`config.mk`:
```
export PLATFORM = ihp-sg13g2
export DESIGN_NAME = reu_xfer_engine_flat
export DESIGN_NICKNAME = d
export VERILOG_FILES = /design/src/rtl/reu_pkg.sv /design/src/rtl/reu_xfer_if.sv /design/src/rtl/reu_addr_ctr.sv /design/src/rtl/reu_xfer_engine.sv /design/src/flat_wrapper.sv
export SDC_FILE = /design/constraint.sdc
export NUM_CORES = 1
export LEC_CHECK = 0
export ABC_AREA = 1
export BUFFER_PORTS_ARGS = -buffer_cell sg13g2_buf_2
export CORE_ASPECT_RATIO = 1.5
export CORE_UTILIZATION = 53
export DETAILED_ROUTE_END_ITERATION = 10
export GPL_TIMING_DRIVEN = 0
export PLACE_DENSITY = 0.85
export SLEW_MARGIN = 20
export SYNTH_ARGS = -nofsm -noshare
export SYNTH_HDL_FRONTEND = slang
export SYNTH_SLANG_ARGS = --single-unit
```
`constraint.sdc`:
```
create_clock -name PHI2 -period 1.7 [get_ports PHI2]
set_clock_uncertainty 0.05 [all_clocks]
set_input_delay 0.085 -clock PHI2 [delete_from_list [all_inputs] [get_ports PHI2]]
set_output_delay 0.085 -clock PHI2 [all_outputs]
set_load 0.05 [all_outputs]
```
`src/rtl/reu_pkg.sv`:
```
// Shared types for the REU DMA transfer engine: transfer modes, FSM states, bus command bundle.
package reu_pkg;

    localparam int unsigned C64_AW = 16;

    typedef enum logic [1:0] {
        XFER_C64REU = 2'b00,
        XFER_REUC64 = 2'b01,
        XFER_SWAP   = 2'b10,
        XFER_VERIFY = 2'b11
    } xferType_t;

    typedef enum logic [1:0] {
        IDLE  = 2'd0,
        RUN   = 2'd1,
        FLUSH = 2'd2,
        DONE  = 2'd3
    } state_t;

    typedef struct packed {
        logic dma;
        logic nWe;
        logic ramRd;
        logic ramWr;
    } busCmd_t;

endpackage

```
`src/rtl/reu_xfer_if.sv`:
```
// Register-file / SDRAM / C64-bus side signals of the REU transfer engine.
interface reu_xfer_if #(
    parameter int unsigned REU_AW = 19,
    parameter int unsigned LEN_W  = 16
);
    logic                        Execute;
    logic [1:0]                  XferType;
    logic                        FixC64;
    logic                        FixREU;
    logic [reu_pkg::C64_AW-1:0]  C64AIn;
    logic [REU_AW-1:0]           REUAIn;
    logic [LEN_W-1:0]            LenIn;
    logic                        BA;
    logic                        Equal;

    logic                        DMA;
    logic                        nWEDMA;
    logic                        RAMRD;
    logic                        RAMWR;
    logic [reu_pkg::C64_AW-1:0]  C64A;
    logic [REU_AW-1:0]           REUA;
    logic [LEN_W-1:0]            Len;
    logic                        Busy;
    logic                        DonePulse;
    logic                        EOBPulse;
    logic                        FaultPulse;

    modport master (
        input  Execute, XferType, FixC64, FixREU, C64AIn, REUAIn, LenIn, BA, Equal,
        output DMA, nWEDMA, RAMRD, RAMWR, C64A, REUA, Len, Busy, DonePulse, EOBPulse, FaultPulse
    );

    modport slave (
        output Execute, XferType, FixC64, FixREU, C64AIn, REUAIn, LenIn, BA, Equal,
        input  DMA, nWEDMA, RAMRD, RAMWR, C64A, REUA, Len, Busy, DonePulse, EOBPulse, FaultPulse
    );

endinterface

```
`src/rtl/reu_addr_ctr.sv`:
```
// Loadable address counter with increment enable, hold (fix) and natural modulo-2**W wrap.
module reu_addr_ctr #(
    parameter int unsigned W = 16
) (
    input  logic         clk,
    input  logic         nReset,
    input  logic         load,
    input  logic [W-1:0] loadVal,
    input  logic         inc,
    input  logic         fix,
    output logic [W-1:0] q
);

    // Runs on the falling clock edge, like the rest of the engine.
    always_ff @(negedge clk or negedge nReset) begin
        if (!nReset) begin
            q <= '0;
        end else if (load) begin
            q <= loadVal;
        end else if (inc && !fix) begin
            q <= q + W'(1);
        end
    end

endmodule

```
`src/rtl/reu_xfer_engine.sv`:
```
// REU DMA transfer engine: C64->REU, REU->C64, swap and verify with live address/length counters.
// Optional REU_AUTOLOAD_EN: restore counters to their Execute-time start values in DONE.
module reu_xfer_engine
    import reu_pkg::*;
#(
    parameter int unsigned REU_AW = 19,
    parameter int unsigned LEN_W  = 16
) (
    input logic        PHI2,
    input logic        nRESET,
    reu_xfer_if.master bus
);

    state_t            state, stateNext;
    xferType_t         mode;
    logic              fixC64, fixReu;
    logic              phaseWr, phaseWrNext;
    logic              pendWr, pendWrNext;
    logic              eobFlag, eobFlagNext;
    logic [LEN_W-1:0]  lenQ, lenNext, lenStep, lenLoadVal;
    busCmd_t           cmd, cmdNext;
    logic              busy;
    logic              donePulse, donePulseNext;
    logic              eobPulse, eobPulseNext;
    logic              faultPulse, faultPulseNext;
    logic              ctrLoad, c64Inc, reuInc;
    logic              startReq, lenLast;
    logic [C64_AW-1:0] c64LoadVal, c64Q;
    logic [REU_AW-1:0] reuLoadVal, reuQ;

    assign startReq = (state == IDLE) && bus.Execute;
    assign lenLast  = (lenQ == LEN_W'(1));
    // Length never steps below 1; a loaded 0 wraps to all-ones on the first step.
    assign lenStep  = lenLast ? lenQ : lenQ - LEN_W'(1);

`ifdef REU_AUTOLOAD_EN
    logic [C64_AW-1:0] c64Start;
    logic [REU_AW-1:0] reuStart;
    logic [LEN_W-1:0]  lenStart;

    always_ff @(negedge PHI2 or negedge nRESET) begin
        if (!nRESET) begin
            c64Start <= '0;
            reuStart <= '0;
            lenStart <= '0;
        end else if (startReq) begin
            c64Start <= bus.C64AIn;
            reuStart <= bus.REUAIn;
            lenStart <= bus.LenIn;
        end
    end

    assign c64LoadVal = (state == DONE) ? c64Start : bus.C64AIn;
    assign reuLoadVal = (state == DONE) ? reuStart : bus.REUAIn;
    assign lenLoadVal = (state == DONE) ? lenStart : bus.LenIn;
`else
    assign c64LoadVal = bus.C64AIn;
    assign reuLoadVal = bus.REUAIn;
    assign lenLoadVal = bus.LenIn;
`endif

    // Mode and fix bits are frozen for the whole transfer.
    always_ff @(negedge PHI2 or negedge nRESET) begin
        if (!nRESET) begin
            mode   <= XFER_C64REU;
            fixC64 <= 1'b0;
            fixReu <= 1'b0;
        end else if (startReq) begin
            mode   <= xferType_t'(bus.XferType);
            fixC64 <= bus.FixC64;
            fixReu <= bus.FixREU;
        end
    end

    always_ff @(negedge PHI2 or negedge nRESET) begin
        if (!nRESET) begin
            state      <= IDLE;
            phaseWr    <= 1'b0;
            pendWr     <= 1'b0;
            eobFlag    <= 1'b0;
            lenQ       <= '0;
            cmd        <= '0;
            busy       <= 1'b0;
            donePulse  <= 1'b0;
            eobPulse   <= 1'b0;
            faultPulse <= 1'b0;
        end else begin
            state      <= stateNext;
            phaseWr    <= phaseWrNext;
            pendWr     <= pendWrNext;
            eobFlag    <= eobFlagNext;
            lenQ       <= lenNext;
            cmd        <= cmdNext;
            busy       <= (stateNext != IDLE);
            donePulse  <= donePulseNext;
            eobPulse   <= eobPulseNext;
            faultPulse <= faultPulseNext;
        end
    end

    // Next state, counter controls and the bus command for the coming cycle.
    always_comb begin
        stateNext      = state;
        phaseWrNext    = phaseWr;
        pendWrNext     = pendWr;
        eobFlagNext    = eobFlag;
        lenNext        = lenQ;
        cmdNext        = '0;
        donePulseNext  = 1'b0;
        eobPulseNext   = 1'b0;
        faultPulseNext = 1'b0;
        ctrLoad        = 1'b0;
        c64Inc         = 1'b0;
        reuInc         = 1'b0;

        unique case (state)
            IDLE: begin
                if (bus.Execute) begin
                    stateNext   = RUN;
                    ctrLoad     = 1'b1;
                    lenNext     = lenLoadVal;
                    phaseWrNext = 1'b0;
                    pendWrNext  = 1'b0;
                    eobFlagNext = 1'b0;
                    cmdNext.dma = 1'b1;
                    cmdNext.nWe = (xferType_t'(bus.XferType) != XFER_REUC64);
                end
            end
            RUN: begin
                cmdNext.dma = 1'b1;
                unique case (mode)
                    XFER_REUC64: cmdNext.nWe = 1'b0;
                    XFER_SWAP:   cmdNext.nWe = !phaseWr;
                    default:     cmdNext.nWe = 1'b1;
                endcase
                if (bus.BA) begin
                    unique case (mode)
                        XFER_C64REU: begin
                            // Write lags read by one step; the last byte goes out in FLUSH.
                            cmdNext.ramWr = pendWr;
                            reuInc        = pendWr;
                            pendWrNext    = 1'b1;
                            c64Inc        = 1'b1;
                            lenNext       = lenStep;
                            if (lenLast) begin
                                stateNext   = FLUSH;
                                eobFlagNext = 1'b1;
                            end
                        end
                        XFER_REUC64: begin
                            cmdNext.ramRd = 1'b1;
                            c64Inc        = 1'b1;
                            reuInc        = 1'b1;
                            lenNext       = lenStep;
                            if (lenLast) begin
                                stateNext   = DONE;
                                eobFlagNext = 1'b1;
                            end
                        end
                        XFER_SWAP: begin
                            if (!phaseWr) begin
                                cmdNext.ramRd = 1'b1;
                                phaseWrNext   = 1'b1;
                            end else begin
                                cmdNext.ramWr = 1'b1;
                                phaseWrNext   = 1'b0;
                                c64Inc        = 1'b1;
                                reuInc        = 1'b1;
                                lenNext       = lenStep;
                                if (lenLast) begin
                                    stateNext   = DONE;
                                    eobFlagNext = 1'b1;
                                end
                            end
                        end
                        XFER_VERIFY: begin
                            if (!bus.Equal) begin
                                cmdNext        = '0;
                                faultPulseNext = 1'b1;
                                eobFlagNext    = 1'b0;
                                stateNext      = DONE;
                            end else begin
                                cmdNext.ramRd = 1'b1;
                                c64Inc        = 1'b1;
                                reuInc        = 1'b1;
                                lenNext       = lenStep;
                                if (lenLast) begin
                                    stateNext   = DONE;
                                    eobFlagNext = 1'b1;
                                end
                            end
                        end
                    endcase
                end
            end
            FLUSH: begin
                cmdNext.ramWr = 1'b1;
                reuInc        = 1'b1;
                stateNext     = DONE;
            end
            DONE: begin
                donePulseNext = 1'b1;
                eobPulseNext  = eobFlag;
                stateNext     = IDLE;
`ifdef REU_AUTOLOAD_EN
                ctrLoad       = 1'b1;
                lenNext       = lenLoadVal;
`endif
            end
        endcase
    end

    reu_addr_ctr #(.W(C64_AW)) c64Ctr (
        .clk    (PHI2),
        .nReset (nRESET),
        .load   (ctrLoad),
        .loadVal(c64LoadVal),
        .inc    (c64Inc),
        .fix    (fixC64),
        .q      (c64Q)
    );

    reu_addr_ctr #(.W(REU_AW)) reuCtr (
        .clk    (PHI2),
        .nReset (nRESET),
        .load   (ctrLoad),
        .loadVal(reuLoadVal),
        .inc    (reuInc),
        .fix    (fixReu),
        .q      (reuQ)
    );

    assign bus.DMA        = cmd.dma;
    assign bus.nWEDMA     = cmd.nWe;
    assign bus.RAMRD      = cmd.ramRd;
    assign bus.RAMWR      = cmd.ramWr;
    assign bus.C64A       = c64Q;
    assign bus.REUA       = reuQ;
    assign bus.Len        = lenQ;
    assign bus.Busy       = busy;
    assign bus.DonePulse  = donePulse;
    assign bus.EOBPulse   = eobPulse;
    assign bus.FaultPulse = faultPulse;

endmodule

```
`src/flat_wrapper.sv`:
```
// flat-port wrapper written by rule: the top's interface ports become plain ports
module reu_xfer_engine_flat import reu_pkg::*;
#(
    parameter int unsigned REU_AW = 19,
    parameter int unsigned LEN_W  = 16
)
  (PHI2, nRESET, bus_Execute, bus_XferType, bus_FixC64, bus_FixREU, bus_C64AIn, bus_REUAIn, bus_LenIn, bus_BA, bus_Equal, bus_DMA, bus_nWEDMA, bus_RAMRD, bus_RAMWR, bus_C64A, bus_REUA, bus_Len, bus_Busy, bus_DonePulse, bus_EOBPulse, bus_FaultPulse);
  reu_xfer_if #(.REU_AW(REU_AW), .LEN_W(LEN_W)) bus_i ();
  input logic PHI2;
  input logic nRESET;
  input wire logic [$bits(bus_i.Execute)-1:0] bus_Execute;
  input wire logic [$bits(bus_i.XferType)-1:0] bus_XferType;
  input wire logic [$bits(bus_i.FixC64)-1:0] bus_FixC64;
  input wire logic [$bits(bus_i.FixREU)-1:0] bus_FixREU;
  input wire logic [$bits(bus_i.C64AIn)-1:0] bus_C64AIn;
  input wire logic [$bits(bus_i.REUAIn)-1:0] bus_REUAIn;
  input wire logic [$bits(bus_i.LenIn)-1:0] bus_LenIn;
  input wire logic [$bits(bus_i.BA)-1:0] bus_BA;
  input wire logic [$bits(bus_i.Equal)-1:0] bus_Equal;
  output wire logic [$bits(bus_i.DMA)-1:0] bus_DMA;
  output wire logic [$bits(bus_i.nWEDMA)-1:0] bus_nWEDMA;
  output wire logic [$bits(bus_i.RAMRD)-1:0] bus_RAMRD;
  output wire logic [$bits(bus_i.RAMWR)-1:0] bus_RAMWR;
  output wire logic [$bits(bus_i.C64A)-1:0] bus_C64A;
  output wire logic [$bits(bus_i.REUA)-1:0] bus_REUA;
  output wire logic [$bits(bus_i.Len)-1:0] bus_Len;
  output wire logic [$bits(bus_i.Busy)-1:0] bus_Busy;
  output wire logic [$bits(bus_i.DonePulse)-1:0] bus_DonePulse;
  output wire logic [$bits(bus_i.EOBPulse)-1:0] bus_EOBPulse;
  output wire logic [$bits(bus_i.FaultPulse)-1:0] bus_FaultPulse;
  assign bus_i.Execute = bus_Execute;
  assign bus_i.XferType = bus_XferType;
  assign bus_i.FixC64 = bus_FixC64;
  assign bus_i.FixREU = bus_FixREU;
  assign bus_i.C64AIn = bus_C64AIn;
  assign bus_i.REUAIn = bus_REUAIn;
  assign bus_i.LenIn = bus_LenIn;
  assign bus_i.BA = bus_BA;
  assign bus_i.Equal = bus_Equal;
  assign bus_DMA = bus_i.DMA;
  assign bus_nWEDMA = bus_i.nWEDMA;
  assign bus_RAMRD = bus_i.RAMRD;
  assign bus_RAMWR = bus_i.RAMWR;
  assign bus_C64A = bus_i.C64A;
  assign bus_REUA = bus_i.REUA;
  assign bus_Len = bus_i.Len;
  assign bus_Busy = bus_i.Busy;
  assign bus_DonePulse = bus_i.DonePulse;
  assign bus_EOBPulse = bus_i.EOBPulse;
  assign bus_FaultPulse = bus_i.FaultPulse;
  reu_xfer_engine #(.REU_AW(REU_AW), .LEN_W(LEN_W)) u_core (.PHI2(PHI2), .nRESET(nRESET), .bus(bus_i));
endmodule
```
# Word level (Yosys, flattened, before mapping)
# Cells that the tools add are included.
# Widths: inputs -> output; s select.
# totals
register_bits	68
in_bits	60
output_inout_bits	59
wordCells	111
# op_classes
add_sub_neg	3
n_eq_ne	14
muxes	59
reduce_logical	17
# op_table
op	count
$mux 16	7
$pmux 16 s3	1
$mux 19	2
$pmux 16 s2	1
$mux 1	24
$add 19x1->19 const B	1
$mux 2	9
$add 16x1->16 const B	1
$eq 16x1->1 const B	1
$pmux 2 s4	2
$sub 16x1->16 const B	1
$pmux 1 s2	7
$reduce_and 4->1	3
$pmux 1 s3	3
$eq 2x2->1 const B	4
$reduce_bool 2->1	4
$ne 2x1->1 const B	3
$reduce_and 5->1	1
$eq 2x1->1 const B	2
$logic_not 2->1	2
$mux 4	1
$ne 2x2->1 const B	2
$pmux 1 s4	1
$pmux 2 s2	1
other kinds (5)	9

# Depth between registers and ports, before layout
# logic_depth
depth_word	8
mapped_depth	16
mapped_depth_nobuf	16

# By module
# A second synthesis with hierarchy kept.
# unflattened
hier_cells	467
area_unflattened_um2	6902.5
# by_module_without_submodules
module	n_inst	cells_per_inst	area_per_inst_um2	seq_area_each_um2
reu_xfer_engine	1	244	3414.7	1616.6
reu_addr_ctr (u_core.reuCtr)	1	120	1880.9	930.8
reu_addr_ctr (u_core.c64Ctr)	1	103	1607.0	783.8

==> out/metrics.yaml <==
fmax_ghz: 0.541
synth-warning-count: 1
power_density_nw_per_um2: 1020
crit_buf_inv: 2
p_leak_nw: 233
drtAntennaViolNets: 0
drt_wl_total_um: 23700
antenna_found_initial: 0
cts_htree_levels: 4
diodes: 0
vias: 5125
place_area_um2: 8220
nWellTaps: 0
drt-initial-drc-count: 444
grt_pass1_wl_um: 30000
netlist_area_um2: 6800
cts_buffer_depth: 2
avgRoutedWirePerCell_um: 29.3
rsz0062_at_grt: "true"
sequentialPowerShare_pct: 34.1
ys_ff_latch: 68
fin_util_pct: 87.1
cts_made_buffers: 17
dieArea_um2: 22100
pre_cts_ws_ns: -0.925
clock_latency_ns: 0.35
num_rows: 36
cts.clk_slew.worst_paths_ns: 0.03
rr_worst_depth: 14
hold_viol: 0
holdPathStages: 2
place_congestion: 0.539
cts_hold_buf: 0
report.final.setup_viol: 44
fin_setup_tns_ns: -2.05
critPathArrivalTime_ns: 2.84
dp.cells: 628
final.period_utilization_pct: 109
critPathMaxFanout: 3
combinationalPowerShare_pct: 50.9
grt-ovfl-total: 0
drv_fanout: 1
setup_ws_ns: -0.147
syn2layout_area_growth_pct: 60.7
maxCapViolations: 0
drive_gt1_share_pct: 35.8
floorplan.initialDensity_pct: 54.2
grt_pass1_vias: 4243
cp.depth: 14
fin_crit_ns: 1.85
root_buffer: "buf_4"
syn_inst: 480
min_path_type: "register to register"
synth_nets: 540
die_y_um: 174
cts.sinks: 68
ys_seq_area_share_pct: 49.0
drv_slew: 0
cp_cell_sequence: "nand2_2 > nor3_2 > nand4_1 > buf_2 > nor3_2 > nand3_1 > nor3_2 > buf_1 > nand2_2 > nor2_2 > nand3_1 > nand2b_1 > a21oi_2 > o21ai_1"
layout.nets: 859
critical_path.startpoint_type: "register"
cp-end-kind: "register"
slew-limit-headroom_pct: 89.1
firstDrtPassIters: 5
cts_tree: "built"
irDropWorstVdd_mv: 22.1
cp_common_cell: "nor3_2"
fp.dieW_um: 127
hpwl_um: 13500
power.internal_mw: 6.61
worst_slew_pin_slew_ns: 0.272
pin_count: 119
synth_flop_cell: "dfrbpq_1"
outcome: "finished, violations left"
grtUsageTotal_pct: 12.2
cp.required_ns: 2.69
viasPerCell: 6.33
synth.distinct_cells: 30
critPathKind: "register to register"
clkPwrFrac_pct: 15.0
rrSetupSlack_ns: -0.15
io_buffers: 118
max_stage_delay_ns: 0.19
cpLargestDelayFamily: "simple AND/OR/NAND/NOR gates"
p_sw_share_pct: 40.6
finalInstanceArea_um2: 10900
slowest_stage: "dfrbpq_2"
drc: 0
syn_area_per_cell_um2: 14.2
violations: "max-fanout violations, negative setup slack"
p_sw_mw: 4.52
coreArea_um2: 12500
grt_max_degree: 17
stdcell_count: 809
## tightest hold or removal path: stages (launching register included)
cell and delay (ns):
dfrbpq_1 0.18, a21oi_2 0.04, nor2_1 0.03
## logic make-up (layout without fill, tap and decap cells)
logic type	Yosys count	in the layout	synth area share, %
AND/OR/NAND/NOR	174	174	21.6
flip-flops	68	68	49.0
XOR/XNOR	5	5	1.07
multiplexers	1	1	0.267
buffers and inverters	99	428	9.42
AO/OA/AOI/OAI	133	133	18.7
## power groups by stage
| stage | Sequential, mW | Combinational [mW] | Clock [mW] |
|---|---|---|---|
| floorplan | 4.56 | 1.64 | 0.173 |
| global placement | 3.58 | 3.62 | 0.173 |
| detailed placement | 3.60 | 3.85 | 0.173 |
| CTS | 3.63 | 4.52 | 1.57 |
| global route | 3.85 | 5.98 | 1.83 |
| finish | 3.80 | 5.67 | 1.67 |
## per-stage QoR
step           hold WS, ns  total power, mW
2_1_floorplan        0.206             6.38
4_1_cts              0.230             9.72
3_5_place_dp         0.227             7.63
3_3_place_gp         0.220             7.38
5_1_grt              0.253             11.7
6_report             0.232             11.1
## state kept, by name, indices dropped and copies added (netlist names), 2 cells and up
register	count
u_core.bus.Len	16
u_core.c64Ctr.q	16
u_core.mode	2
u_core.reuCtr.q	19
u_core.state	2
## worst paths after layout
| kind | from | endpoint |
|---|---|---|
| worst min register to register | u_core.pendWr | u_core.pendWr |
| worst min-delay path | u_core.pendWr | u_core.pendWr |
| max in group asynchronous | nRESET | u_core.reuCtr.q[0] |
| min in group asynchronous | nRESET | u_core.reuCtr.q[9] |
| worst max register to register | u_core.reuCtr.q[1] | u_core.reuCtr.q[17] |
| worst max-delay path | u_core.reuCtr.q[1] | u_core.reuCtr.q[17] |
## Yosys cell counts (2+ instances only)
cell type | instances | area [um2]
a21o_1 | 4 | 50.8
a21oi_1 | 46 | 417
a22oi_1 | 25 | 271
buf_1 | 8 | 58.1
buf_2 | 2 | 18.1
buf_4 | 2 | 29.0
buf_8 | 3 | 70.8
dfrbpq_1 | 68 | 3330
inv_1 | 80 | 435
inv_2 | 4 | 29.0
nand2_1 | 75 | 544
nand2_2 | 7 | 76.2
nand2b_1 | 9 | 81.6
nand3_1 | 18 | 163
nand4_1 | 2 | 21.8
nor2_1 | 40 | 290
nor2_2 | 4 | 43.5
nor2b_1 | 4 | 36.3
nor3_1 | 3 | 27.2
nor3_2 | 5 | 81.6
nor4_1 | 2 | 21.8
nor4_2 | 2 | 43.5
o21ai_1 | 57 | 517
xnor2_1 | 4 | 58.1
## per-layer routing
metal | routed length, um | up-vias | GRT usage, % | share of wire (%)
Metal1 | - | 2281 | - | -
Metal2 | 12400 | 2371 | 35.1 | 52
Metal3 | 7950 | 469 | 14.7 | 33
Metal4 | 3390 | 4 | 1.36 | 14
Metal5 | 20 | - | 0 | 0.084
## placed cells by master, fill, tap and decap left out, types with 3 or more instances in the layout
cell	n
a21oi_1	28
inv_2	9
nand2_2	21
nor4_2	3
nand3_1	18
buf_16	7
a21oi_2	18
buf_1	88
buf_8	69
dfrbpq_2	31
a22oi_1	25
inv_1	149
nor2_2	17
nor2b_1	4
nand2b_1	9
buf_4	7
buf_2	94
o21ai_1	57
nor3_2	8
xnor2_1	4
dfrbpq_1	37
nand2_1	61
a21o_1	4
inv_4	3
nor2_1	27
## area by class of cell
cell class,count,area [um2]
Buffer,15,267
Clock buffer,17,392
Clock inverter,80,435
Fill cell,332,1610
Inverter,83,510
Multi-Input combinational cell,313,3060
Sequential cell,68,3390
Timing Repair Buffer,233,2880
## repair_timing
action                     CTS  global route
hold endpoints to repair     0             0
setup endpoints to repair   74            97
gates resized for setup     74           139
pin swaps                   14            39
setup buffers               50            44
Power figures use the tool's default switching activity.
